<file path="config.mk">
export PLATFORM = asap7
export DESIGN_NAME = fetch_stage
export DESIGN_NICKNAME = d
export VERILOG_FILES = /design/src/rtl/cpu_types_pkg.sv /design/src/rtl/if_id_reg.sv /design/src/rtl/fetch_stage.sv
export SDC_FILE = /design/constraint.sdc
export NUM_CORES = 1
export LEC_CHECK = 0
export BUFFER_PORTS_ARGS = -buffer_cell BUFx2_ASAP7_75t_R
export CAP_MARGIN = 25
export CORE_ASPECT_RATIO = 1.75
export CORE_UTILIZATION = 45
export CORNER = BC
export DETAILED_ROUTE_END_ITERATION = 7
export GPL_ROUTABILITY_DRIVEN = 0
export GPL_TIMING_DRIVEN = 0
export PLACE_DENSITY = 0.68
export SLEW_MARGIN = 20
export SYNTH_ARGS = -nofsm -noshare
export SYNTH_HDL_FRONTEND = slang
export SYNTH_HIERARCHICAL = 1
export SYNTH_MINIMUM_KEEP_SIZE = 0
export SYNTH_SLANG_ARGS = --single-unit
export TNS_END_PERCENT = 1
</file>
<file path="constraint.sdc">
# times in ps, capacitances in fF
create_clock -name CLK -period 317 [get_ports CLK]
set_input_delay 63.4 -clock CLK [delete_from_list [all_inputs] [get_ports CLK]]
set_output_delay 63.4 -clock CLK [all_outputs]
set_load 0.5 [all_outputs]
</file>
<file path="src/rtl/cpu_types_pkg.sv">
// Shared CPU datapath types: machine word and the fetch-stage state encoding.
package cpu_types_pkg;

  typedef logic [31:0] word_t;

  typedef enum logic [1:0] {
    FETCH  = 2'd0,
    HOLD   = 2'd1,
    HALTED = 2'd2
  } fetch_state_t;

endpackage

</file>
<file path="src/rtl/if_id_reg.sv">
// IF/ID pipeline latch feeding decode; clear wins over load, otherwise holds.
module if_id_reg
  import cpu_types_pkg::*;
(
  input  logic  clk,
  input  logic  rst,
  input  logic  i_load,
  input  logic  i_clear,
  input  word_t i_instru,
  input  word_t i_npc,
  output word_t o_instru,
  output word_t o_npc,
  output logic  o_deen
);

  word_t r_instru;
  word_t r_npc;
  logic  r_deen;

  always_ff @(posedge clk) begin
    if (rst) begin
      r_instru <= '0;
      r_npc    <= '0;
      r_deen   <= 1'b0;
    end else if (i_clear) begin
      // nPC is left alone: with deen=0 decode ignores it
      r_instru <= '0;
      r_deen   <= 1'b0;
    end else if (i_load) begin
      r_instru <= i_instru;
      r_npc    <= i_npc;
      r_deen   <= 1'b1;
    end
  end

  assign o_instru = r_instru;
  assign o_npc    = r_npc;
  assign o_deen   = r_deen;

endmodule

</file>
<file path="src/rtl/fetch_stage.sv">
// Instruction fetch: owns the PC, issues icache reads and drives the IF/ID latch,
// with a one-entry hold buffer for an instruction that returns during a stall.
//
// state  | meaning
// FETCH  | requesting from icache, latch updated from ihit
// HOLD   | one instruction buffered, waiting for stall to drop
// HALTED | fetch stopped until reset
module fetch_stage
  import cpu_types_pkg::*;
#(
  parameter word_t       PC_INIT = 32'h0000_0000,
  parameter int unsigned PC_INC  = 4
) (
  input  logic  CLK,
  input  logic  RST,
  input  logic  ihit,
  input  word_t iload,
  output logic  iREN,
  output word_t iaddr,
  input  logic  stall,
  input  logic  redirect,
  input  word_t redirect_pc,
  input  logic  halt,
  output word_t instru,
  output word_t nPC,
  output logic  deen,
  output logic  halted
);

  localparam word_t PC_STEP = PC_INC[31:0];

  fetch_state_t r_state;
  fetch_state_t w_next_state;
  word_t        r_pc;
  word_t        r_buf;
  word_t        r_bufpc;
  word_t        w_next_pc;
  word_t        w_pc_inc;
  word_t        w_lat_instr;
  word_t        w_lat_npc;
  logic         w_lat_load;
  logic         w_lat_clear;
  logic         w_buf_load;

  assign w_pc_inc = r_pc + PC_STEP;

  always_comb begin
    w_next_state = r_state;
    w_next_pc    = r_pc;
    w_lat_instr  = iload;
    w_lat_npc    = w_pc_inc;
    w_lat_load   = 1'b0;
    w_lat_clear  = 1'b0;
    w_buf_load   = 1'b0;
    if (r_state != HALTED) begin
      if (redirect) begin
        w_next_pc    = redirect_pc;
        w_lat_clear  = 1'b1;
        w_next_state = FETCH;
      end else if (halt) begin
        w_lat_clear  = 1'b1;
        w_next_state = HALTED;
      end else begin
        case (r_state)
          FETCH: begin
            if (ihit && stall) begin
              w_buf_load   = 1'b1;
              w_next_pc    = w_pc_inc;
              w_next_state = HOLD;
            end else if (ihit) begin
              w_lat_load = 1'b1;
              w_next_pc  = w_pc_inc;
            end else if (!stall) begin
              w_lat_clear = 1'b1;
            end
          end
          HOLD: begin
            if (!stall) begin
              w_lat_instr  = r_buf;
              w_lat_npc    = r_bufpc;
              w_lat_load   = 1'b1;
              w_next_state = FETCH;
            end
          end
          default: w_next_state = HALTED;
        endcase
      end
    end
  end

  always_ff @(posedge CLK) begin
    if (RST) begin
      r_state <= FETCH;
      r_pc    <= PC_INIT;
      r_buf   <= '0;
      r_bufpc <= '0;
    end else begin
      r_state <= w_next_state;
      r_pc    <= w_next_pc;
      if (w_buf_load) begin
        r_buf   <= iload;
        r_bufpc <= w_pc_inc;
      end
    end
  end

  if_id_reg u_if_id (
    .clk      (CLK),
    .rst      (RST),
    .i_load   (w_lat_load),
    .i_clear  (w_lat_clear),
    .i_instru (w_lat_instr),
    .i_npc    (w_lat_npc),
    .o_instru (instru),
    .o_npc    (nPC),
    .o_deen   (deen)
  );

  assign iREN   = (r_state == FETCH) && !RST;
  assign iaddr  = r_pc;
  assign halted = (r_state == HALTED);

endmodule
</file>
Word level (Yosys, flattened, before mapping)
Cells that the tools add are included.
{"block": "op_classes", "add_sub_neg": 1, "eq_ne": 6, "bitwise_logic": 1, "reduce_logical": 10, "muxes": 38}
{"op": "$mux W32", "n": 15}
{"op": "$add A32 B3 Y32 const B", "n": 1}
{"op": "$mux W1", "n": 17}
{"op": "$mux W2", "n": 4}
{"op": "$ne A4 B4 Y1 const B", "n": 2}
{"op": "$ne A2 B2 Y1 const B", "n": 2}
{"op": "$pmux W2 S2", "n": 1}
{"op": "$reduce_and A4 Y1", "n": 1}
{"op": "$reduce_and A3 Y1", "n": 1}
{"op": "$reduce_bool A3 Y1", "n": 1}
{"op": "$eq A2 B1 Y1 const B", "n": 1}
{"op": "$eq A2 B2 Y1 const B", "n": 1}
{"op": "$logic_and A1 B1 Y1", "n": 2}
{"op": "$logic_not A2 Y1", "n": 1}
{"op": "$pmux W1 S2", "n": 1}
{"op": "$reduce_and A2 Y1", "n": 1}
{"op": "$reduce_bool A2 Y1", "n": 1}
{"op": "$reduce_or A2 Y1", "n": 1}
{"op": "$logic_not A1 Y1", "n": 1}
{"op": "$not A1 Y1", "n": 1}
{"block": "word_totals", "output_inout_bits": 99, "register_bits": 163, "input_bits": 70, "elab_cells": 63}

Depth between registers and ports, before layout
Gate-level depths: netlist (run 1).
{"block": "logic_depth", "depth_word": 9, "mapped_depth": 10, "ltp_nobuf": 8}

By module
Netlist (run 1), hierarchy kept.
{"module": "fetch_stage", "area_each_um2": 83.077, "cells_per_inst": 683, "seq_area_each_um2": 28.577, "instances": 1}
{"module": "if_id_reg", "area_each_um2": 37.893, "cells_per_inst": 286, "seq_area_each_um2": 18.954, "instances": 1}

Worst setup path after synthesis (run 1)
OpenSTA, ideal clock, no wires.
{"block": "synth_path", "path_type": "input to register", "from": "in redirect", "to": "reg u_if_id.r_npc[2] (netlist: u_if_id/o_npc[2])", "path_buffers": 3, "arrival_ps": 250.6, "slack_ps": 56.3, "required_ps": 306.9, "stages": 10, "setup_ps": 10.1, "path_cell_list": "BUFx2 -> NOR2x1 -> NAND2x1 -> OR3x1 -> BUFx2 -> BUFx2 -> NOR2x1 -> AO21x1 -> OR3x1 -> OA211x2"}
{"block": "synth_between", "word_cells_on_any_way": 8, "classes_between": "mux: 6; bitwise: 1; reduce/logical: 1"}
{"element": "start: declaration", "line_no": "fetch_stage.sv:21", "source": "input logic redirect,"}
{"element": "$mux W32", "line_no": "fetch_stage.sv:56", "source": "if (redirect) begin"}
{"element": "$mux W32", "line_no": "fetch_stage.sv:55", "source": "if (r_state != HALTED) begin"}
{"element": "named net w_lat_npc[2]", "line_no": "fetch_stage.sv:40", "source": "word_t w_lat_npc;"}
{"element": "end signal: assignment", "line_no": "if_id_reg.sv:31", "source": "r_npc <= i_npc;"}
{"element": "end: declaration", "line_no": "if_id_reg.sv:17", "source": "word_t r_npc;"}
The timed path passes the listed nets, and every way through them passes these cells.
A chain may end at the register's enable or synchronous reset.

Final worst setup path (run 1)
{"block": "layout_path", "from": "reg r_pc[2] (netlist: iaddr[2])", "to": "reg u_if_id.r_npc[23] (netlist: u_if_id/o_npc[23])"}
{"block": "layout_between", "elab_chain_cells": 6}
{"element": "start: declaration", "line_no": "fetch_stage.sv:34", "source": "word_t r_pc;"}
{"element": "start signal: assignment", "line_no": "fetch_stage.sv:99", "source": "r_pc <= w_next_pc;"}
{"element": "$add A32 B3 Y32 *", "line_no": "fetch_stage.sv:45", "source": "assign w_pc_inc = r_pc + PC_STEP;"}
{"element": "$mux W32", "line_no": "fetch_stage.sv:78", "source": "if (!stall) begin"}
{"element": "$mux W32", "line_no": "fetch_stage.sv:64", "source": "case (r_state)"}
{"element": "$mux W32", "line_no": "fetch_stage.sv:60", "source": "end else if (halt) begin"}
{"element": "$mux W32", "line_no": "fetch_stage.sv:56"}
{"element": "$mux W32 *", "line_no": "fetch_stage.sv:55"}
{"element": "named net w_lat_npc[23]", "line_no": "fetch_stage.sv:40"}
Mark *: on every way through the listed nets, which the timed path passes. The rest lies on a longest branch.

==> out/metrics.yaml, run 1 <==
cp.required_ps: 374
synth_area_leaders: "DFFHQNx1, OA211x2, NAND2x1"
htreeDepth: 4
total_power_mw: 2.041
dieArea_um2: 341.0
grt_pass1_wl_mm: 4.638
slew_violations: 0
slowest_stage: "DFFHQNx1"
syn_area_per_cell_um2: 0.1248
yosysTopAreaCell: "DFFHQNx1"
maxSlewHeadroom_pct: 80.83
initial_utilization_pct: 45.29
area_growth_pct: 19.61
synthArstFlopShare_pct: 0
fin_ws_ps: 40.06
cp.arrival_ps: 334
tightest_slew_ps: 61.34
critical_path.top_delay_family: "simple AND/OR/NAND/NOR gates"
synth_most_common_cell: "DFFHQNx1"
synth_common_cells: "DFFHQNx1, OA211x2, INVx1, NAND2x1, AO21x1"
final.setup_skew_ps: 8.959
core_region_area_um2: 267.1
seq_area_frac_synth_pct: 39.29
drc: 0
period_minus_slack_ps: 276.9
grt_pass1_vias: 8689
endpoint_kind: "flip-flop"
n_antenna_cell: 0
worstSetupStartpointType: "flip-flop"
hold_viol: 0
root_buffer: "BUFx8"
cap_violations: 0
grt_setup_unrepaired: "no"
crit_chain: "OR3x1 -> BUFx3 -> OR4x1 -> BUFx3 -> NOR2x1 -> XNOR2x2 -> AO21x1 -> OR3x1 -> OA211x2"
netlist.area_leader.share_pct: 39.29
dp_slack_ps: 26.68
m3_length_mm: 1.646
fp.dieW_um: 14.39
syn_inst: 969
p_per_area_nw_per_um2: 14110
wl_m2_mm: 1.075
overflow: 0
max_stage_delay_ps: 53
m4_length_um: 233
syn_area_um2: 121.0
via_count: 9279
die_y_um: 23.69
ctsHoldBuffers: 0
drive_above_1_share_pct: 41.12
clk_path_buf_depth: 2
worstSetupPathType: "reg2reg"
ant_nets: 0
clk_latency_ps: 64
postCtsResizedCells: 0
cts_buffers: 17
cts_tree: "built"
drt_first_pass_iters: 4
routed_wl_mm: 3.053
viasPerCell: 7.003
cts.clk_slew.worst_paths_ps: 10
setup_viol: 0
yosysUniqueCellTypes: 36
fin_nets: 1225
num_rows: 80
num_io_pins: 169
tns_ps: 0
synth_nets: 1039
wl_per_cell_um: 2.304
ys.flop_type: "DFFHQNx1"
fin_crit_sh_pct: 87.36
grtUsageTotal_pct: 10.94
p_leak_nw: 93.09
fmax_mhz: 3611
hp-class: "in2reg"
cts.sinks: 163
drtIter0Drc: 176
dp_hpwl_mm: 2.406
peakVddDrop_v: 0.005295
grt_max_degree: 17
cts_setup_buffers: 0
yosys_warnings: 33
portBuffers: 167
ys_seq_elements: 163
critPathMaxFanout: 9
crit_buf_inv: 2
status: "finished clean"
==> area by class of cell <==
cell class,count,area (µm²)
Timing Repair Buffer,167,12.17
Sequential cell,163,47.53
Tap cell,160,4.666
Clock buffer,27,6.736
Buffer,82,7.100
Inverter,112,4.943
Multi-Input combinational cell,612,61.40
Clock inverter,2,0.1458
Fill cell,1513,122.4
==> where the power goes <==
part | leakage (nW) | switching [mW] | internal [mW]
Combinational | 59.7 | 0.131 | 0.136
Sequential | 26.7 | 0.0289 | 0.819
Clock | 6.68 | 0.331 | 0.596
Total | 93.1 | 0.490 | 1.55
==> routing by layer <==
| metal | global-route usage (%) | vias to the layer above | share of wire [%] |
|---|---|---|---|
| M1 | - | 3672 | - |
| M2 | 21.38 | 5037 | 35 |
| M3 | 24.95 | 483 | 54 |
| M4 | 3.212 | 87 | 7.6 |
| M5 | 3.219 | 0 | 3.2 |
| M6 | 0 | 0 | 0 |
| M7 | 0 | - | 0 |
==> logic make-up after synthesis <==
logic type                after synthesis  share of synthesized area [%]
DFF                                   163                          39.29
and+or+nand+nor                       298                          22.20
xor gates and xnor gates               17                          2.278
buffers and inverters                 194                          9.955
AOI/OAI and AO/OA                     297                          26.27
==> path summary, 6_finish.rpt <==
check	start	end	slack, ps	cells past startpoint
worst max register to register	iaddr[2]	u_if_id/o_npc[23]	40	9
worst min register to register	u_if_id/o_deen	u_if_id/o_deen	47	2
worst min-delay path	iload[12]	r_buf[12]	21	2
worst max-delay path	iaddr[2]	u_if_id/o_npc[23]	40	9
==> state kept, by name, indices dropped and copies added (netlist names) <==
signal and cells:
r_buf 32, u_if_id/o_deen 1, u_if_id/o_instru 32, u_if_id/o_npc 32, r_bufpc 32, r_state 2, iaddr 32
==> worst reg2reg max path: stages, from the launching register on <==
cell and delay (ps):
DFFHQNx1 53, OR3x1 27, BUFx3 20, OR4x1 33, BUFx3 20, NOR2x1 27
XNOR2x2 32, AO21x1 15, OR3x1 20, OA211x2 26
==> cells in the final DEF (no fill, tap or decap), types with 3 or more instances in the layout <==
cell type,n
BUFx4f,13
BUFx16f,16
OR3x1,52
AND3x1,7
AND5x1,3
AND2x2,12
BUFx6f,3
XNOR2x2,14
NOR2x1,84
AO22x1,7
BUFx12,3
AND4x1,8
OR5x1,4
OAI21x1,12
AOI21x1,14
NAND2x1,100
BUFx2,226
AO21x1,97
OR4x1,10
INVx1,111
OR2x2,10
OA21x2,22
BUFx3,12
OA211x2,134
AO32x1,5
DFFHQNx1,163
AO221x1,4
==> stage by stage <==
| stage | area [µm²] | hold slack, ps | std cells | utilization [%] |
|---|---|---|---|---|
| finish | 144.7 | 20.82 | 1325 | 54.17 |
| global route | 144.7 | 20.41 | 1325 | 54.17 |
| CTS | 144.7 | 21.40 | 1325 | 54.17 |
| detailed placement | 137.8 | 47.10 | 1296 | 51.59 |
| global placement | 137.8 | 47.50 | 1296 | 51.59 |
| floorplan | 121.0 | 45.06 | 969 | - |
Power figures use the tool's default switching activity.
==> run 2, diff against run 1 <==
RECOVER_POWER = 25   (was default)
==> run 2 against run 1 <==
Effect of this change: sequential cell count unchanged; largest power group unchanged; utilization is essentially flat; worst setup slack got worse by 3.3 ps; clock skew fell by 0.060 ps; sequential share of layout area barely moved; non-clock buffer count is the same; critical path type unchanged; cell area about the same.
==> out/metrics.yaml, run 2 (synthesis results as in run 1) <==
cts.clk_slew.worst_paths_ps: 10  # about the same
final_area_um2: 144.6  # was 144.7 µm²
fin_crit_sh_pct: 88.41  # was 87.36%
n_antenna_cell: 0  # unchanged
total_power_mw: 2.039  # was 2.041 mW
drtIter0Drc: 181  # was 176
ant_nets: 0  # unchanged
area_growth_pct: 19.53  # was 19.61%
cts.sinks: 163  # unchanged
cts_setup_buffers: 0  # unchanged
tns_ps: 0  # unchanged
fmax_mhz: 3568  # was 3611 MHz
hp-class: "in2reg"  # unchanged
worstSetupPathType: "reg2reg"  # unchanged
hold_viol: 0  # unchanged
cts_tree: "built"  # unchanged
period_minus_slack_ps: 280.3  # was 276.9 ps
cp.arrival_ps: 337  # was 334 ps
core_region_area_um2: 267.1  # unchanged
routed_wl_mm: 3.049  # was 3.053 mm
hold_path.startpoint: "iload[12]"  # unchanged
endpoint_kind: "flip-flop"  # unchanged
crit_start: "iaddr[2]"  # unchanged
ff2ff_path_depth: 9  # unchanged
clk_path_buf_depth: 2  # unchanged
dp_slack_ps: 26.68  # unchanged
fin_ws_ps: 36.73  # was 40.06 ps
r2r_start: "iaddr[2]"  # unchanged
holdWs_ps: 21.44  # was 20.82 ps
overflow: 0  # unchanged
status: "finished clean"  # unchanged
num_io_pins: 169  # unchanged
dieArea_um2: 341.0  # unchanged
place_area_um2: 137.8  # unchanged
p_per_area_nw_per_um2: 14100  # was 14,110 nW/µm²
htreeDepth: 4  # unchanged
via_count: 9220  # was 9,279
maxSlewHeadroom_pct: 80.25  # was 80.83%
cap_violations: 0  # unchanged
grt_setup_unrepaired: "no"  # unchanged
viasPerCell: 6.958  # was 7.003
final_cells: 1325  # unchanged
critPathMaxFanout: 9  # unchanged
fin_nets: 1225  # unchanged
cp.required_ps: 374  # about the same
grt_max_degree: 17  # unchanged
slew_violations: 0  # unchanged
ctsHoldBuffers: 0  # unchanged
hold_depth: 2  # unchanged
die_y_um: 23.69  # unchanged
wl_per_cell_um: 2.301  # was 2.304 µm
final_core_util_pct: 54.13  # was 54.17%
drt_first_pass_iters: 4  # unchanged
cts_buffers: 17  # unchanged
initial_utilization_pct: 45.29  # unchanged
grt_pass1_wl_mm: 4.638  # unchanged
grt_pass1_vias: 8689  # unchanged
drc: 0  # unchanged
peakVddDrop_v: 0.005290  # was 0.005295 V
dp_cells: 1296  # unchanged
drive_above_1_share_pct: 41.12  # unchanged
fp.dieW_um: 14.39  # unchanged
final.setup_skew_ps: 8.899  # was 8.959 ps
portBuffers: 167  # unchanged
clk_latency_ps: 64  # about the same
postCtsResizedCells: 0  # unchanged
setup_viol: 0  # unchanged
grtUsageTotal_pct: 10.94  # unchanged
root_buffer: "BUFx8"  # unchanged
worstSetupStartpointType: "flip-flop"  # unchanged
tightest_slew_ps: 63.20  # was 61.34 ps
num_rows: 80  # unchanged
dp_hpwl_mm: 2.406  # unchanged
p_leak_nw: 92.95  # was 93.09 nW
final_common_cell: "BUFx2"  # unchanged
mostFrequentLayoutCells: "BUFx2, DFFHQNx1, OA211x2"  # unchanged
-- run 2: cell types whose count changed in the layout (fill, tap and decap cells not counted) --
cell	change
BUFx3	-1
BUFx4f	-2
BUFx2	+3
-- run 2: power by group --
part	total [mW]	internal [mW]	switching (mW)
Sequential	0.848	0.819	0.0289
Combinational	0.266	0.135	0.130
Clock	0.925	0.595	0.331
-- run 2: final timing paths --
kind	slack (ps)	end
worst max register to register	37	u_if_id/o_npc[23]
worst min register to register	47	u_if_id/o_deen
worst min-delay path	21	r_buf[12]
worst max-delay path	37	u_if_id/o_npc[23]
-- run 2: area by class of cell --
class                   count  area (µm²)
fillers                  1515       122.5
inverters                 112       4.943
flip-flops and latches    163       47.53
clock inverters             2      0.1458
multi-input cells         612       61.40
well taps                 160       4.666
repair buffers            167       12.17
plain buffers              82       6.998
clock buffers              27       6.736
-- run 2: critical path, cell delays in order, from the launching register on --
cell	delay (ps)
DFFHQNx1	53
OR3x1	27
BUFx2	23
OR4x1	31
BUFx3	20
NOR2x1	26
XNOR2x2	31
AO21x1	15
OR3x1	20
OA211x2	25
-- run 2: metal layers --
| metal | vias up | global-route usage, % | routed length, µm |
|---|---|---|---|
| M7 | - | 0 | 0 |
| M6 | 0 | 0 | 0 |
| M5 | 0 | 3.219 | 97 |
| M4 | 85 | 3.212 | 232 |
| M3 | 467 | 24.95 | 1645 |
| M2 | 4996 | 21.38 | 1074 |
| M1 | 3672 | - | - |
==> run 3, diff against run 2 <==
CORE_MARGIN = 0.75   (was default)
==> run 3 against run 2 <==
Effect of this change: sequential cell count did not move; global-route usage rose by 0.51 points; sequential share of layout area fell by 0.25 points; worst setup slack improved by 1.5 ps; clock power rose by 12%; cell area rose by 0.78%; via count rose by 1.5%; register-to-register slack improved by 2 ps; critical endpoint unchanged.
==> out/metrics.yaml, run 3 (synthesis results as in run 1) <==
clk_path_buf_depth: 2  # unchanged
cts_tree: "built"  # unchanged
n_antenna_cell: 0  # unchanged
drtIter0Drc: 139  # was 181
drt_first_pass_iters: 4  # unchanged
cts_buffers: 17  # unchanged
drc: 0  # unchanged
crit_start: "iaddr[2]"  # unchanged
hp-class: "in2reg"  # unchanged
clk_latency_ps: 61  # was 64 ps
holdWs_ps: 23.43  # was 21.44 ps
setup_viol: 0  # unchanged
p_leak_nw: 94.15  # was 92.95 nW
critPathMaxFanout: 9  # unchanged
cts_setup_buffers: 0  # unchanged
grt_setup_unrepaired: "no"  # unchanged
dp_slack_ps: 26.23  # was 26.68 ps
fin_crit_sh_pct: 87.94  # was 88.41%
worstReg2RegEnd: "u_if_id/o_npc[23]"  # unchanged
drive_above_1_share_pct: 41.27  # was 41.12%
worstSetupPathType: "reg2reg"  # unchanged
area_growth_pct: 20.45  # was 19.53%
cap_violations: 0  # unchanged
cts.clk_slew.worst_paths_ps: 11  # was 10 ps
endpoint_kind: "flip-flop"  # unchanged
portBuffers: 167  # unchanged
ant_nets: 0  # unchanged
maxSlewHeadroom_pct: 82.33  # was 80.25%
final.setup_skew_ps: 6.743  # was 8.899 ps
tightest_slew_ps: 56.53  # was 63.20 ps
dp_hpwl_mm: 2.367  # was 2.406 mm
wl_per_cell_um: 2.248  # was 2.301 µm
hold_viol: 0  # unchanged
mostFrequentLayoutCells: "BUFx2, DFFHQNx1, OA211x2"  # unchanged
routed_wl_mm: 2.985  # was 3.049 mm
fp.dieW_um: 13.89  # was 14.39 µm
hold_depth: 2  # unchanged
dieArea_um2: 322.2  # was 341.0 µm²
htreeDepth: 4  # unchanged
grtUsageTotal_pct: 11.44  # was 10.94%
dp_cells: 1296  # unchanged
slew_violations: 0  # unchanged
num_io_pins: 169  # unchanged
cts.sinks: 163  # unchanged
cp.required_ps: 372  # was 374 ps
overflow: 0  # unchanged
fmax_mhz: 3587  # was 3568 MHz
period_minus_slack_ps: 278.8  # was 280.3 ps
via_count: 9355  # was 9,220
grt_pass1_wl_mm: 4.546  # was 4.638 mm
grt_max_degree: 17  # unchanged
wl_m2_mm: 1.051  # was 1.074 mm
final_common_cell: "BUFx2"  # unchanged
ff2ff_path_depth: 9  # unchanged
initial_utilization_pct: 45.29  # unchanged
num_rows: 80  # unchanged
grt_pass1_vias: 8847  # was 8,689
r2r_start: "iaddr[2]"  # unchanged
peakVddDrop_v: 0.006506  # was 0.005290 V
m3_length_mm: 1.619  # was 1.645 mm
core_region_area_um2: 267.1  # unchanged
fin_nets: 1225  # unchanged
root_buffer: "BUFx8"  # unchanged
viasPerCell: 7.044  # was 6.958
final_cells: 1328  # was 1,325
die_y_um: 23.19  # was 23.69 µm
postCtsResizedCells: 0  # unchanged
worstSetupStartpointType: "flip-flop"  # unchanged
status: "finished clean"  # unchanged
ctsHoldBuffers: 0  # unchanged
fin_ws_ps: 38.24  # was 36.73 ps
hold_path.startpoint: "stall"  # was iload[12]
tns_ps: 0  # unchanged
p_per_area_nw_per_um2: 14750  # was 14,100 nW/µm²
cp.arrival_ps: 334  # was 337 ps
hold_end: "r_state[0]"  # was r_buf[12]
m4_length_um: 188  # was 232 µm
regToRegSetupSlack_ps: 38  # was 37 ps
-- run 3: cell count changes in the layout (fill, tap and decap cells not counted), sizes merged --
cell  before  now
INV      114  115
BUF      276  278
-- run 3: critical path: stages, from the launching register on --
cell and delay, ps:
DFFHQNx1 55, OR3x1 28, BUFx3 20, OR4x1 30, BUFx3 20, NOR2x1 27
XNOR2x2 31, AO21x1 15, OR3x1 19, OA211x2 25
-- run 3: layout make-up --
type	instances	area [µm²]
fill	1539	121.4
tap	160	4.666
timing repair buffer	167	12.17
sequential	163	47.53
buffer	82	7.013
multi-input combinational	612	61.40
clock inverter	3	0.2187
clock buffer	29	7.771
inverter	112	4.943
-- run 3: how the worst max path moves through the flow --
stage / cells after the start / slack [ps] / to
after floorplan: 10 / 56 / u_if_id/o_npc[2]
after global placement: 10 / 28 / u_if_id/o_npc[28]
after detailed placement: 10 / 26 / u_if_id/o_npc[28]
after CTS: 9 / 41 / u_if_id/o_npc[23]
after global routing: 5 / 36 / halted
final: 9 / 38 / u_if_id/o_npc[23]
-- run 3: report_power, final --
group	leakage, nW	switching, mW	internal [mW]
sequential	26.7	0.0290	0.819
clock	7.82	0.342	0.694
combinational	59.6	0.130	0.135
total	94.2	0.501	1.65
-- run 3: per-layer routing --
layer	track usage [%]	up-vias	part of all wire, %
M7	0	-	0
M6	0	0	0
M5	4.253	0	4.2
M4	2.715	92	6.3
M3	26.16	469	54
M2	22.19	5119	35
M1	-	3675	-
-- run 3: through the flow --
stage,util [%],cell area [µm²],power [mW]
after CTS,54.59,145.8,2.158
after detailed placement,51.59,137.8,1.134
after global routing,54.55,145.7,2.192
after global placement,51.59,137.8,1.133
after floorplan,-,121.0,1.059
final,54.55,145.7,2.149
